**src/rtl/fp_exp_pkg.sv**
```systemverilog
// Shared definitions for the FP multiplier exponent/sign pipeline:
// flag bit positions, the packed flag record and an all-ones exponent helper.
package fp_exp_pkg;

  localparam int FLG_OVF  = 0;
  localparam int FLG_UNF  = 1;
  localparam int FLG_ZERO = 2;
  localparam int FLG_INF  = 3;
  localparam int FLG_NAN  = 4;
  localparam int NUM_FLG  = 5;

  // Field order matches the FLG_* indices when the struct is used as a vector.
  typedef struct packed {
    logic nan;
    logic inf;
    logic zero;
    logic unf;
    logic ovf;
  } fp_flags_t;

  function automatic logic [31:0] exp_max(input int unsigned w);
    return (32'd1 << w) - 32'd1;
  endfunction

endpackage

```
**src/rtl/fp_exp_classify.sv**
```systemverilog
// Combinational second-stage classification: debiases the exponent sum,
// resolves zero/inf/NaN operands and saturates over/underflow.
module fp_exp_classify
  import fp_exp_pkg::*;
#(
  parameter int EXP_W = 8,
  parameter int BIAS  = 127
) (
  input  logic [EXP_W:0]   sum,
  input  logic             za,
  input  logic             zb,
  input  logic             ia,
  input  logic             ib,
  output logic [EXP_W-1:0] c_exp,
  output fp_flags_t        flags
);

  localparam logic [EXP_W-1:0]        EXP_ONES = EXP_W'(exp_max(EXP_W));
  localparam logic signed [EXP_W+1:0] E_BIAS   = (EXP_W+2)'(BIAS);
  localparam logic signed [EXP_W+1:0] E_OVF    = (EXP_W+2)'(exp_max(EXP_W));
  localparam logic signed [EXP_W+1:0] E_ZERO   = '0;

  logic signed [EXP_W+1:0] e;

  // Zero-extend before subtracting so the full sum range stays positive.
  assign e = $signed({1'b0, sum}) - E_BIAS;

  // e == 0 would need a denormal result, so it flushes with the negatives.
  function automatic logic [EXP_W-1:0] sat_exp(input logic signed [EXP_W+1:0] v);
    if (v >= E_OVF) begin
      return EXP_ONES;
    end else if (v <= E_ZERO) begin
      return '0;
    end else begin
      return v[EXP_W-1:0];
    end
  endfunction

  always_comb begin
    c_exp = sat_exp(e);
    flags = '0;
    if ((za | zb) & (ia | ib)) begin
      c_exp     = EXP_ONES;
      flags.nan = 1'b1;
    end else if (ia | ib) begin
      c_exp     = EXP_ONES;
      flags.inf = 1'b1;
    end else if (za | zb) begin
      c_exp      = '0;
      flags.zero = 1'b1;
    end else if (e >= E_OVF) begin
      flags.ovf = 1'b1;
    end else if (e <= E_ZERO) begin
      flags.unf = 1'b1;
    end
  end

endmodule

```
**src/rtl/fp_exp_sign_pipe.sv**
```systemverilog
// Two-stage exponent/sign pipe with valid/ready flow control (no skid buffer).
// Optional sticky status flags: define FP_EXP_STICKY_FLAGS_EN.
module fp_exp_sign_pipe
  import fp_exp_pkg::*;
#(
  parameter int EXP_W = 8,
  parameter int BIAS  = 127
) (
  input  logic             clk,
  input  logic             rst_n,
  input  logic             in_valid,
  output logic             in_ready,
  input  logic [EXP_W-1:0] a_exp,
  input  logic [EXP_W-1:0] b_exp,
  input  logic             a_s,
  input  logic             b_s,
  output logic             out_valid,
  input  logic             out_ready,
  output logic [EXP_W-1:0] c_exp,
  output logic             c_s,
  output logic             out_ovf,
  output logic             out_unf,
  output logic             out_zero,
  output logic             out_inf,
  output logic             out_nan
`ifdef FP_EXP_STICKY_FLAGS_EN
  ,
  input  logic               sts_clr,
  output logic [NUM_FLG-1:0] sts_flags
`endif
);

  localparam logic [EXP_W-1:0] EXP_ONES = EXP_W'(exp_max(EXP_W));

  logic adv1, adv2;

  logic             vld_p1_d, vld_p1_q;
  logic [EXP_W:0]   sum_p1_d, sum_p1_q;
  logic             sgn_p1_d, sgn_p1_q;
  logic             za_p1_d, za_p1_q, zb_p1_d, zb_p1_q;
  logic             ia_p1_d, ia_p1_q, ib_p1_d, ib_p1_q;

  logic             vld_p2_d, vld_p2_q;
  logic [EXP_W-1:0] c_exp_p2_d, c_exp_p2_q;
  logic             c_s_p2_d, c_s_p2_q;
  fp_flags_t        flg_p2_d, flg_p2_q;

  logic [EXP_W-1:0] cls_exp;
  fp_flags_t        cls_flg;

  assign adv2     = ~vld_p2_q | out_ready;
  assign adv1     = ~vld_p1_q | adv2;
  assign in_ready = adv1;

  fp_exp_classify #(
    .EXP_W (EXP_W),
    .BIAS  (BIAS)
  ) u_classify (
    .sum   (sum_p1_q),
    .za    (za_p1_q),
    .zb    (zb_p1_q),
    .ia    (ia_p1_q),
    .ib    (ib_p1_q),
    .c_exp (cls_exp),
    .flags (cls_flg)
  );

  always_comb begin
    // S1: operand sum, sign and special-value detection
    vld_p1_d = vld_p1_q;
    sum_p1_d = sum_p1_q;
    sgn_p1_d = sgn_p1_q;
    za_p1_d  = za_p1_q;
    zb_p1_d  = zb_p1_q;
    ia_p1_d  = ia_p1_q;
    ib_p1_d  = ib_p1_q;
    if (adv1) begin
      vld_p1_d = in_valid;
      if (in_valid) begin
        sum_p1_d = {1'b0, a_exp} + {1'b0, b_exp};
        sgn_p1_d = a_s ^ b_s;
        za_p1_d  = (a_exp == '0);
        zb_p1_d  = (b_exp == '0);
        ia_p1_d  = (a_exp == EXP_ONES);
        ib_p1_d  = (b_exp == EXP_ONES);
      end
    end

    // S2: classified result, held while the consumer stalls
    vld_p2_d   = vld_p2_q;
    c_exp_p2_d = c_exp_p2_q;
    c_s_p2_d   = c_s_p2_q;
    flg_p2_d   = flg_p2_q;
    if (adv2) begin
      vld_p2_d = vld_p1_q;
      if (vld_p1_q) begin
        c_exp_p2_d = cls_exp;
        c_s_p2_d   = sgn_p1_q;
        flg_p2_d   = cls_flg;
      end
    end
  end

  always_ff @(posedge clk) begin
    if (!rst_n) begin
      vld_p1_q   <= 1'b0;
      sum_p1_q   <= '0;
      sgn_p1_q   <= 1'b0;
      za_p1_q    <= 1'b0;
      zb_p1_q    <= 1'b0;
      ia_p1_q    <= 1'b0;
      ib_p1_q    <= 1'b0;
      vld_p2_q   <= 1'b0;
      c_exp_p2_q <= '0;
      c_s_p2_q   <= 1'b0;
      flg_p2_q   <= '0;
    end else begin
      vld_p1_q   <= vld_p1_d;
      sum_p1_q   <= sum_p1_d;
      sgn_p1_q   <= sgn_p1_d;
      za_p1_q    <= za_p1_d;
      zb_p1_q    <= zb_p1_d;
      ia_p1_q    <= ia_p1_d;
      ib_p1_q    <= ib_p1_d;
      vld_p2_q   <= vld_p2_d;
      c_exp_p2_q <= c_exp_p2_d;
      c_s_p2_q   <= c_s_p2_d;
      flg_p2_q   <= flg_p2_d;
    end
  end

  assign out_valid = vld_p2_q;
  assign c_exp     = c_exp_p2_q;
  assign c_s       = c_s_p2_q;
  assign out_ovf   = flg_p2_q[FLG_OVF];
  assign out_unf   = flg_p2_q[FLG_UNF];
  assign out_zero  = flg_p2_q[FLG_ZERO];
  assign out_inf   = flg_p2_q[FLG_INF];
  assign out_nan   = flg_p2_q[FLG_NAN];

`ifdef FP_EXP_STICKY_FLAGS_EN
  logic [NUM_FLG-1:0] sts_d, sts_q;

  // A flag arriving with the clear wins, so no event is ever lost.
  always_comb begin
    sts_d = sts_clr ? '0 : sts_q;
    if (vld_p2_q & out_ready) begin
      sts_d = sts_d | flg_p2_q;
    end
  end

  always_ff @(posedge clk) begin
    if (!rst_n) begin
      sts_q <= '0;
    end else begin
      sts_q <= sts_d;
    end
  end

  assign sts_flags = sts_q;
`endif

endmodule

```
**config.mk**
```make
export PLATFORM = ihp-sg13g2
export DESIGN_NAME = fp_exp_sign_pipe
export DESIGN_NICKNAME = d
export VERILOG_FILES = /design/src/rtl/fp_exp_pkg.sv /design/src/rtl/fp_exp_classify.sv /design/src/rtl/fp_exp_sign_pipe.sv
export SDC_FILE = /design/constraint.sdc
export NUM_CORES = 1
export LEC_CHECK = 0
export ABC_AREA = 1
export ABC_CLOCK_PERIOD_IN_PS = 1400
export BUFFER_PORTS_ARGS = -buffer_cell sg13g2_buf_1
export CELL_PAD_IN_SITES_DETAIL_PLACEMENT = 2
export CELL_PAD_IN_SITES_GLOBAL_PLACEMENT = 2
export CORE_MARGIN = 25
export CORE_UTILIZATION = 35
export DETAILED_ROUTE_END_ITERATION = 6
export PLACE_DENSITY_LB_ADDON = 0.1
export SYNTH_ARGS = -nofsm -noshare
export SYNTH_HDL_FRONTEND = slang
export SYNTH_SLANG_ARGS = --single-unit
```
**constraint.sdc**
```tcl
create_clock -name clk -period 1.4 [get_ports clk]
set_clock_uncertainty 0.05 [all_clocks]
set_input_delay 0.28 -clock clk [delete_from_list [all_inputs] [get_ports clk]]
set_output_delay 0.28 -clock clk [all_outputs]
set_load 0.005 [all_outputs]
```
* After elaboration in Yosys (flattened, before gate mapping)
Index checks and enable logic that the tools add are counted.
Storage, ports and cells: register bits 30, bits in latches 0, memory bits (writable) 0, ROM bits 0, input port bits 22, output and inout bits 16, memories kept 0
Cells by class: add/subtract/negate cells 2, $mul 0, divide/modulo/power cells 0, magnitude comparators 2, eq/ne operators 2, shift operators 0, muxes and demuxes 14, bitwise operators 8, reductions and logical operators 4
Operators by type and width (count):
- 8-bit two-way mux | 5
- 8-bit == test, second input constant | 2
- 8-bit logical NOT | 2
- 10-bit by 9-bit greater-or-equal comparator with 1-bit output, second input constant | 1
- 10-bit by 1-bit less-or-equal comparator with 1-bit output, second input constant | 1
- 9-bit by 7-bit subtractor with 10-bit output, second input constant | 1
- 8-bit by 8-bit adder with 9-bit output | 1
- 1-bit two-way mux | 6
- 4-bit two-way mux | 1
- 1-bit OR | 4
- 2-bit AND reduction | 2
- 3-bit two-way mux | 1
- 2-bit two-way mux | 1
- 1-bit inverter | 2
- 1-bit AND | 1
- 1-bit XOR | 1

* Depth between registers and ports, before layout
Gate-level depths: netlist (run 1).
depth in word-level cells 7, gate-level depth with buffers 15, gate-level depth less buffers 15

* By module
A second synthesis (run 1) with hierarchy kept.
Unflattened totals: cells, all modules 235, area total of the unflattened synthesis 3280.4 um2
By module, submodules not included:
- fp_exp_sign_pipe | times used 1, cells an instance 177, area an instance 2786.9 um2
- fp_exp_classify | times used 1, cells an instance 58, area an instance 493.5 um2

* Worst setup path after synthesis (run 1)
Ideal clock, no wire load.
path kind input -> register, from input b_exp[0], to register sum_p1_q[7], library setup time 126 ps, arrival time 1119 ps, setup slack 105 ps, cell stages on the path 15, buffers on the path 0, cell sequence nand2_1 o21ai_1 nand2_1 nand2_1 nand2_1 nand2_1 nand2_1 nand2_1 nand2_1 nand2_1 nand2_1 nand2_1 nand2_1 nand2_1 a21oi_1
Between the ends: longest elaborated chain between the ends 1
RTL lines:
- from (decl) | RTL line fp_exp_sign_pipe.sv:14 | input logic [EXP_W-1:0] b_exp,
- 8-bit by 8-bit adder with 9-bit output | RTL line fp_exp_sign_pipe.sv:80 | sum_p1_d = {1'b0, a_exp} + {1'b0, b_exp};
- to (signal assigned) | RTL line fp_exp_sign_pipe.sv:119 | sum_p1_q <= sum_p1_d;
- to (decl) | RTL line fp_exp_sign_pipe.sv:38 | logic [EXP_W:0] sum_p1_d, sum_p1_q;
Every way passes these cells. A chain may end at the register's enable or synchronous reset.

* Final worst setup path (run 1)
from register sum_p1_q[0], to register c_exp_p2_q[1] (netlist: c_exp[1])
Between the ends: longest elaborated chain between the ends 7, elaborated cells between the ends (all ways) 8, classes of those cells 1 x add/sub; 2 x order compare; 5 x mux
RTL lines:
- 9-bit by 7-bit subtractor with 10-bit output * | RTL line fp_exp_classify.sv:26 | assign e = $signed({1'b0, sum}) - E_BIAS;
- 10-bit by 1-bit less-or-equal comparator with 1-bit output | RTL line fp_exp_classify.sv:32 | end else if (v <= E_ZERO) begin
- 8-bit two-way mux | RTL line fp_exp_classify.sv:32
- 8-bit two-way mux * | RTL line fp_exp_classify.sv:30 | if (v >= E_OVF) begin
- 8-bit two-way mux * | RTL line fp_exp_classify.sv:48 | end else if (za | zb) begin
- 8-bit two-way mux * | RTL line fp_exp_classify.sv:45 | end else if (ia | ib) begin
- 8-bit two-way mux * | RTL line fp_exp_classify.sv:42 | if ((za | zb) & (ia | ib)) begin
- to (signal assigned) | RTL line fp_exp_sign_pipe.sv:126 | c_exp_p2_q <= c_exp_p2_d;
- to (decl) | RTL line fp_exp_sign_pipe.sv:44 | logic [EXP_W-1:0] c_exp_p2_d, c_exp_p2_q;
Every way passes the cells marked *; elsewhere a longest branch is shown, timed or not.

==> results of run 1 <==
==> cell usage in the layout, fill, tap and decap left out, drive strengths merged <==
master | Yosys | layout
buf | 5 | 77
nand2 | 47 | 47
dfrbpq | 30 | 30
tiehi | 1 | 30
a21oi | 30 | 30
o21ai | 24 | 24
inv | 17 | 19
nor2 | 15 | 15
nand3 | 8 | 8
xnor2 | 8 | 8
xor2 | 7 | 7
nor4 | 5 | 5
nand2b | 4 | 4
nand4 | 4 | 4
nor3 | 4 | 4
or2 | 2 | 2
nor2b | 1 | 1
nand3b | 1 | 1
a22oi | 1 | 1
a21o | 1 | 1
==> cells by family after synthesis <==
group                  Yosys count
AO/OA/AOI/OAI                   56
flip-flops                      30
XOR/XNOR                        15
other                            1
buffers and inverters           22
AND/OR/NAND/NOR                 91
==> final timing paths <==
kind                     from  endpoint  slack, ps  cells after the start
hold reg to reg      sgn_p1_q       c_s        240                      2
setup / recovery  sum_p1_q[0]  c_exp[1]         50                     11
hold / removal       in_valid  vld_p1_q        190                      3
setup reg to reg  sum_p1_q[0]  c_exp[1]         50                     11
==> cell type report <==
type                       instances  area, um^2
fill                             613        4590
multi-input combinational        162        1560
sequential                        30        1470
timing repair buffer              68         497
tie                               30         218
clock buffer                       9         131
inverter                          17        98.0
clock inverter                     2        10.9
==> where the power goes <==
part / internal [mW] / total, mW / switching [mW]
sequential: 1.22 / 1.24 / 0.0180
combinational: 0.0944 / 0.246 / 0.152
clock: 0.239 / 0.445 / 0.206
==> per-stage QoR <==
stage / power, mW / setup slack [ps]
2_1_floorplan: 1.40 / 105
3_3_place_gp: 1.49 / 16.3
3_5_place_dp: 1.50 / -53.3
4_1_cts: 1.96 / 6.90
5_1_grt: 2.04 / -77.3
6_report: 1.93 / 50.2
==> worst register-to-register path: cells and delay by family (launching register included) <==
kind	cells	stage delay, ps
AO/OA/AOI/OAI	4	280
buffers and inverters	1	50
flip-flops	1	190
AND/OR/NAND/NOR	6	660
==> metal layers <==
metal   part of all wire  global-route usage
Metal4            0.0017                   0
Metal3              0.43              0.0731
Metal5                 0                   0
Metal2              0.57               0.120
==> repair_timing <==
action,CTS,global route
setup endpoints to repair,0,9
resized for setup,0,3
setup buffers,0,4
==> impl_metrics.toml, run 1 <==
[status]
status = "complete, no violations"

[grt]
first_global_vias = 1810
grt_antenna_before_repair = 0
grt_max_degree = 9
overflow = 0
grtUsageTotal = 0.0470
grt_pass1_wl_um = 11200

[synth]
synth-xor-area-share = 0.0687
synthCells = 215
synth_top_area_cell = "dfrbpq_1"
synth_compound_area_frac = 0.178
synth_comb_area_leader = "simple AND/OR/NAND/NOR gates"
synthDistinctLibCells = 26
synth.most_common_cell = "nand2_1"
synthTopCellsByArea = "dfrbpq_1 (46%), nand2_1 (10%), o21ai_1 (6.9%), a21oi_1 (6.0%), a21oi_2 (4.1%)"
ys_ff_latch = 30
muxShareOfSynthArea = 0
synth_top_cells_by_count = "nand2_1 (45), dfrbpq_1 (30), o21ai_1 (24), a21oi_1 (21), inv_1 (14)"
yosysTopAreaCellShare = 0.464
synth-main-ff-cell = "dfrbpq_1"
synth_area_um2 = 3170
yosysSeqAreaShare = 0.464
syn_avg_cell_area_um2 = 14.7
synth_warnings = 1
yosys.area_share.simple = 0.241

[routing]
dr_total_vias = 1641
first_iter_violations = 74
wl_per_cell_um = 21.8
vias_per_cell = 5.16
drc_errors = 0
wl_metal4_um = 12
wl_um = 6930
wl_metal3_um = 2960
wl_metal2_um = 3960
antenna_left = 0
dr.pass1.iters = 4

[power_and_ir_drop]
ir_drop_mv = 2.98
powerDensity_nw_per_um2 = 485
p_leak_nw = 286

[timing]
setup_tns_ps = 0
tightest_slew_ps = 228
finalMaxSlewViolations = 0
rsz0062_at_grt = "true"
setup_viol = 0
hold-worst-slack_ps = 191
period_minus_slack_ps = 1350
drv_fanout = 0
max_slew_margin = 0.909
finalCritPeriodShare = 0.964
finalHoldViolations = 0
max_freq_ghz = 0.741

[floorplanning]
io_pins = 38
dieArea_um2 = 21100
core_area_um2 = 8580
fp.dieW_um = 145
die_h_um = 145
initial_core_util = 0.369
tap-cell-count = 0
rows = 24

[placed_design]
finalWeightedCongestion = 0.498
post-dp-hpwl_um = 5790
place_area_um2 = 3800
placedCellCount = 303
io_buffers = 37

[critical_path]
crit_type = "reg -> reg"
worstPathArrival_ps = 1400
max_stage_delay_ps = 190
critPathTopFamily = "simple AND/OR/NAND/NOR gates"
start_kind = "flip-flop"
required_ps = 1450
critPathMaxFanout = 8
cpMaxStageDelayCell = "dfrbpq_1"
cp_num_buf_inv = 1
crit_chain = "nand3_1 > nor2_2 > inv_2 > nor3_2 > o21ai_1 > nor2b_2 > a21oi_2 > nor2_2 > o21ai_1 > nand2_1 > a21oi_2"
setup.worst_path.end_class = "flip-flop"

[layout]
fin_nets = 340
final_cells = 318
largest-register = "sum_p1_q"
final_layout_size_suffix_gt1_frac = 0.104
diodes = 0
final_area_um2 = 3980
area_growth_pct = 25.8
largest_register_ffs = 9
fin_util = 0.464

[run]
drv_cap = 0

[min_path]
hold_path_class = "in -> reg"

[clock_network]
cts.sinks = 30
clkLatencyLatePin_ps = 220
path_clk_slew_ps = 40
h-tree-depth = 3
clk_path_buf_depth = 2
cts_inserted_buffers = 9
cts-root-buf = "buf_4"
holdBufCountCts = 0
cts_tree = "built"
(Power assumes the default switching activity.)
==> inputs of run 2 (changes only) <==
Settings changed: ABC_CLOCK_PERIOD_IN_PS 1400 to 1690.
Clock period 1.4 ns to 1.69 ns, I/O delays scaled along.
==> impl_metrics.toml, run 2 (synthesized netlist as in run 1, its figures left out) <==
[power_and_ir_drop]
p_total_mw = 1.58
powerDensity_nw_per_um2 = 416
p_leak_nw = 301
ir_drop_mv = 7.06

[layout]
final_layout_size_suffix_gt1_frac = 0.0980
fin_nets = 318
diodes = 0
final_cell_mix = "nand2_1 (45), buf_1 (45), dfrbpq_1 (30), tiehi (30), o21ai_1 (24)"
largest_register_ffs = 9
area_growth_pct = 20.1
multi_input_area_um2 = 1540
seqCellArea_um2 = 1470
fillers = 603
largest-register = "sum_p1_q"

[clock_network]
cts_inserted_buffers = 9
holdBufCountCts = 0
clkLatencyLatePin_ps = 220
cts_resized = 0
h-tree-depth = 3
cts_tree = "built"
cts_setup_buffers = 0
clk_path_buf_depth = 2
cts-root-buf = "buf_4"
cts.sinks = 30
path_clk_slew_ps = 40

[routing]
dr_total_vias = 1564
wl_metal2_um = 3670
vias_per_cell = 5.28
wl_per_cell_um = 22.4
wl_metal3_um = 2880
wl_metal4_um = 77
drc_errors = 0
wl_um = 6630
first_iter_violations = 42
antenna_left = 0
dr.pass1.iters = 4

[timing]
max_freq_ghz = 0.669
drv_fanout = 0
setup_viol = 0
rsz0062_at_grt = "false"
finalMaxSlewViolations = 0
max_slew_margin = 0.908
finalCritPeriodShare = 0.885
finalHoldViolations = 0
tightest_slew_ps = 230
setup_tns_ps = 0
period_minus_slack_ps = 1490

[grt]
grt_pass1_wl_um = 10700
grt_max_degree = 9
grt_antenna_before_repair = 0
first_global_vias = 1765
overflow = 0
grtUsageTotal = 0.0447

[floorplanning]
die_h_um = 145
initial_core_util = 0.369
core_area_um2 = 8580
io_pins = 38
dieArea_um2 = 21100
fp.dieW_um = 145
tap-cell-count = 0
rows = 24

[critical_path]
cpMaxStageDelayCell = "dfrbpq_1"
worstPathArrival_ps = 1540
required_ps = 1730
start_kind = "flip-flop"
critPathMaxFanout = 8
r2r_cells = 11
crit_chain = "nand3_1 > nor2_2 > inv_2 > nor3_2 > o21ai_1 > nor2b_2 > a21oi_2 > nor2_2 > o21ai_1 > nand2_1 > a21oi_2"
critPathTopFamily = "simple AND/OR/NAND/NOR gates"
max_stage_delay_ps = 230
crit_cells = 11
setup.worst_path.end_class = "flip-flop"
cp_num_buf_inv = 1
crit_type = "reg -> reg"

[placed_design]
io_buffers = 37
post-dp-hpwl_um = 5560
finalWeightedCongestion = 0.497

[status]
status = "complete, no violations"

[run]
drv_cap = 0

[min_path]
hold_path_class = "reg -> reg"
hold_depth = 2
## run 2: tightest hold or removal path: stages (launching register included)
cell	delay, ps
dfrbpq_1	170
inv_1	40
a21oi_1	50
## run 2: layout make-up
type                            count  area share
Clock inverter                      2     0.00286
Tie cell                           30      0.0572
Timing Repair Buffer               46      0.0882
Clock buffer                        9      0.0343
Multi-Input combinational cell    162       0.405
Sequential cell                    30       0.386
Inverter                           17      0.0258
## run 2: worst paths after layout
kind                                   from  slack, ps       end
worst max-delay path            sum_p1_q[1]        200  c_exp[4]
worst max register to register  sum_p1_q[1]        200  c_exp[4]
worst min register to register     sgn_p1_q        250       c_s
worst min-delay path               sgn_p1_q        250       c_s
## run 2: per-stage QoR
step                cells  cell area [um^2]  setup WS (ps)  utilization  hold WS [ps]
finish                296              3800            195        0.444           247
CTS                   296              3800            191        0.444           250
floorplan             244              3380            337            -           218
detailed placement    285              3660           25.0        0.427           240
global placement      285              3660            110        0.427           232
global route          296              3800           38.4        0.444           236
## run 2: per-layer routing
| metal | vias to the layer above | track usage | part of all wire |
|---|---|---|---|
| Metal5 | - | 0 | 0 |
| Metal1 | 882 | - | - |
| Metal3 | 8 | 0.0716 | 0.43 |
| Metal2 | 674 | 0.112 | 0.55 |
| Metal4 | 0 | 0 | 0.012 |
## run 2: report_power, final
part           total (mW)  switching (mW)  internal (mW)
Sequential           1.03          0.0184           1.01
Combinational       0.184           0.116         0.0684
Clock               0.368           0.170          0.198
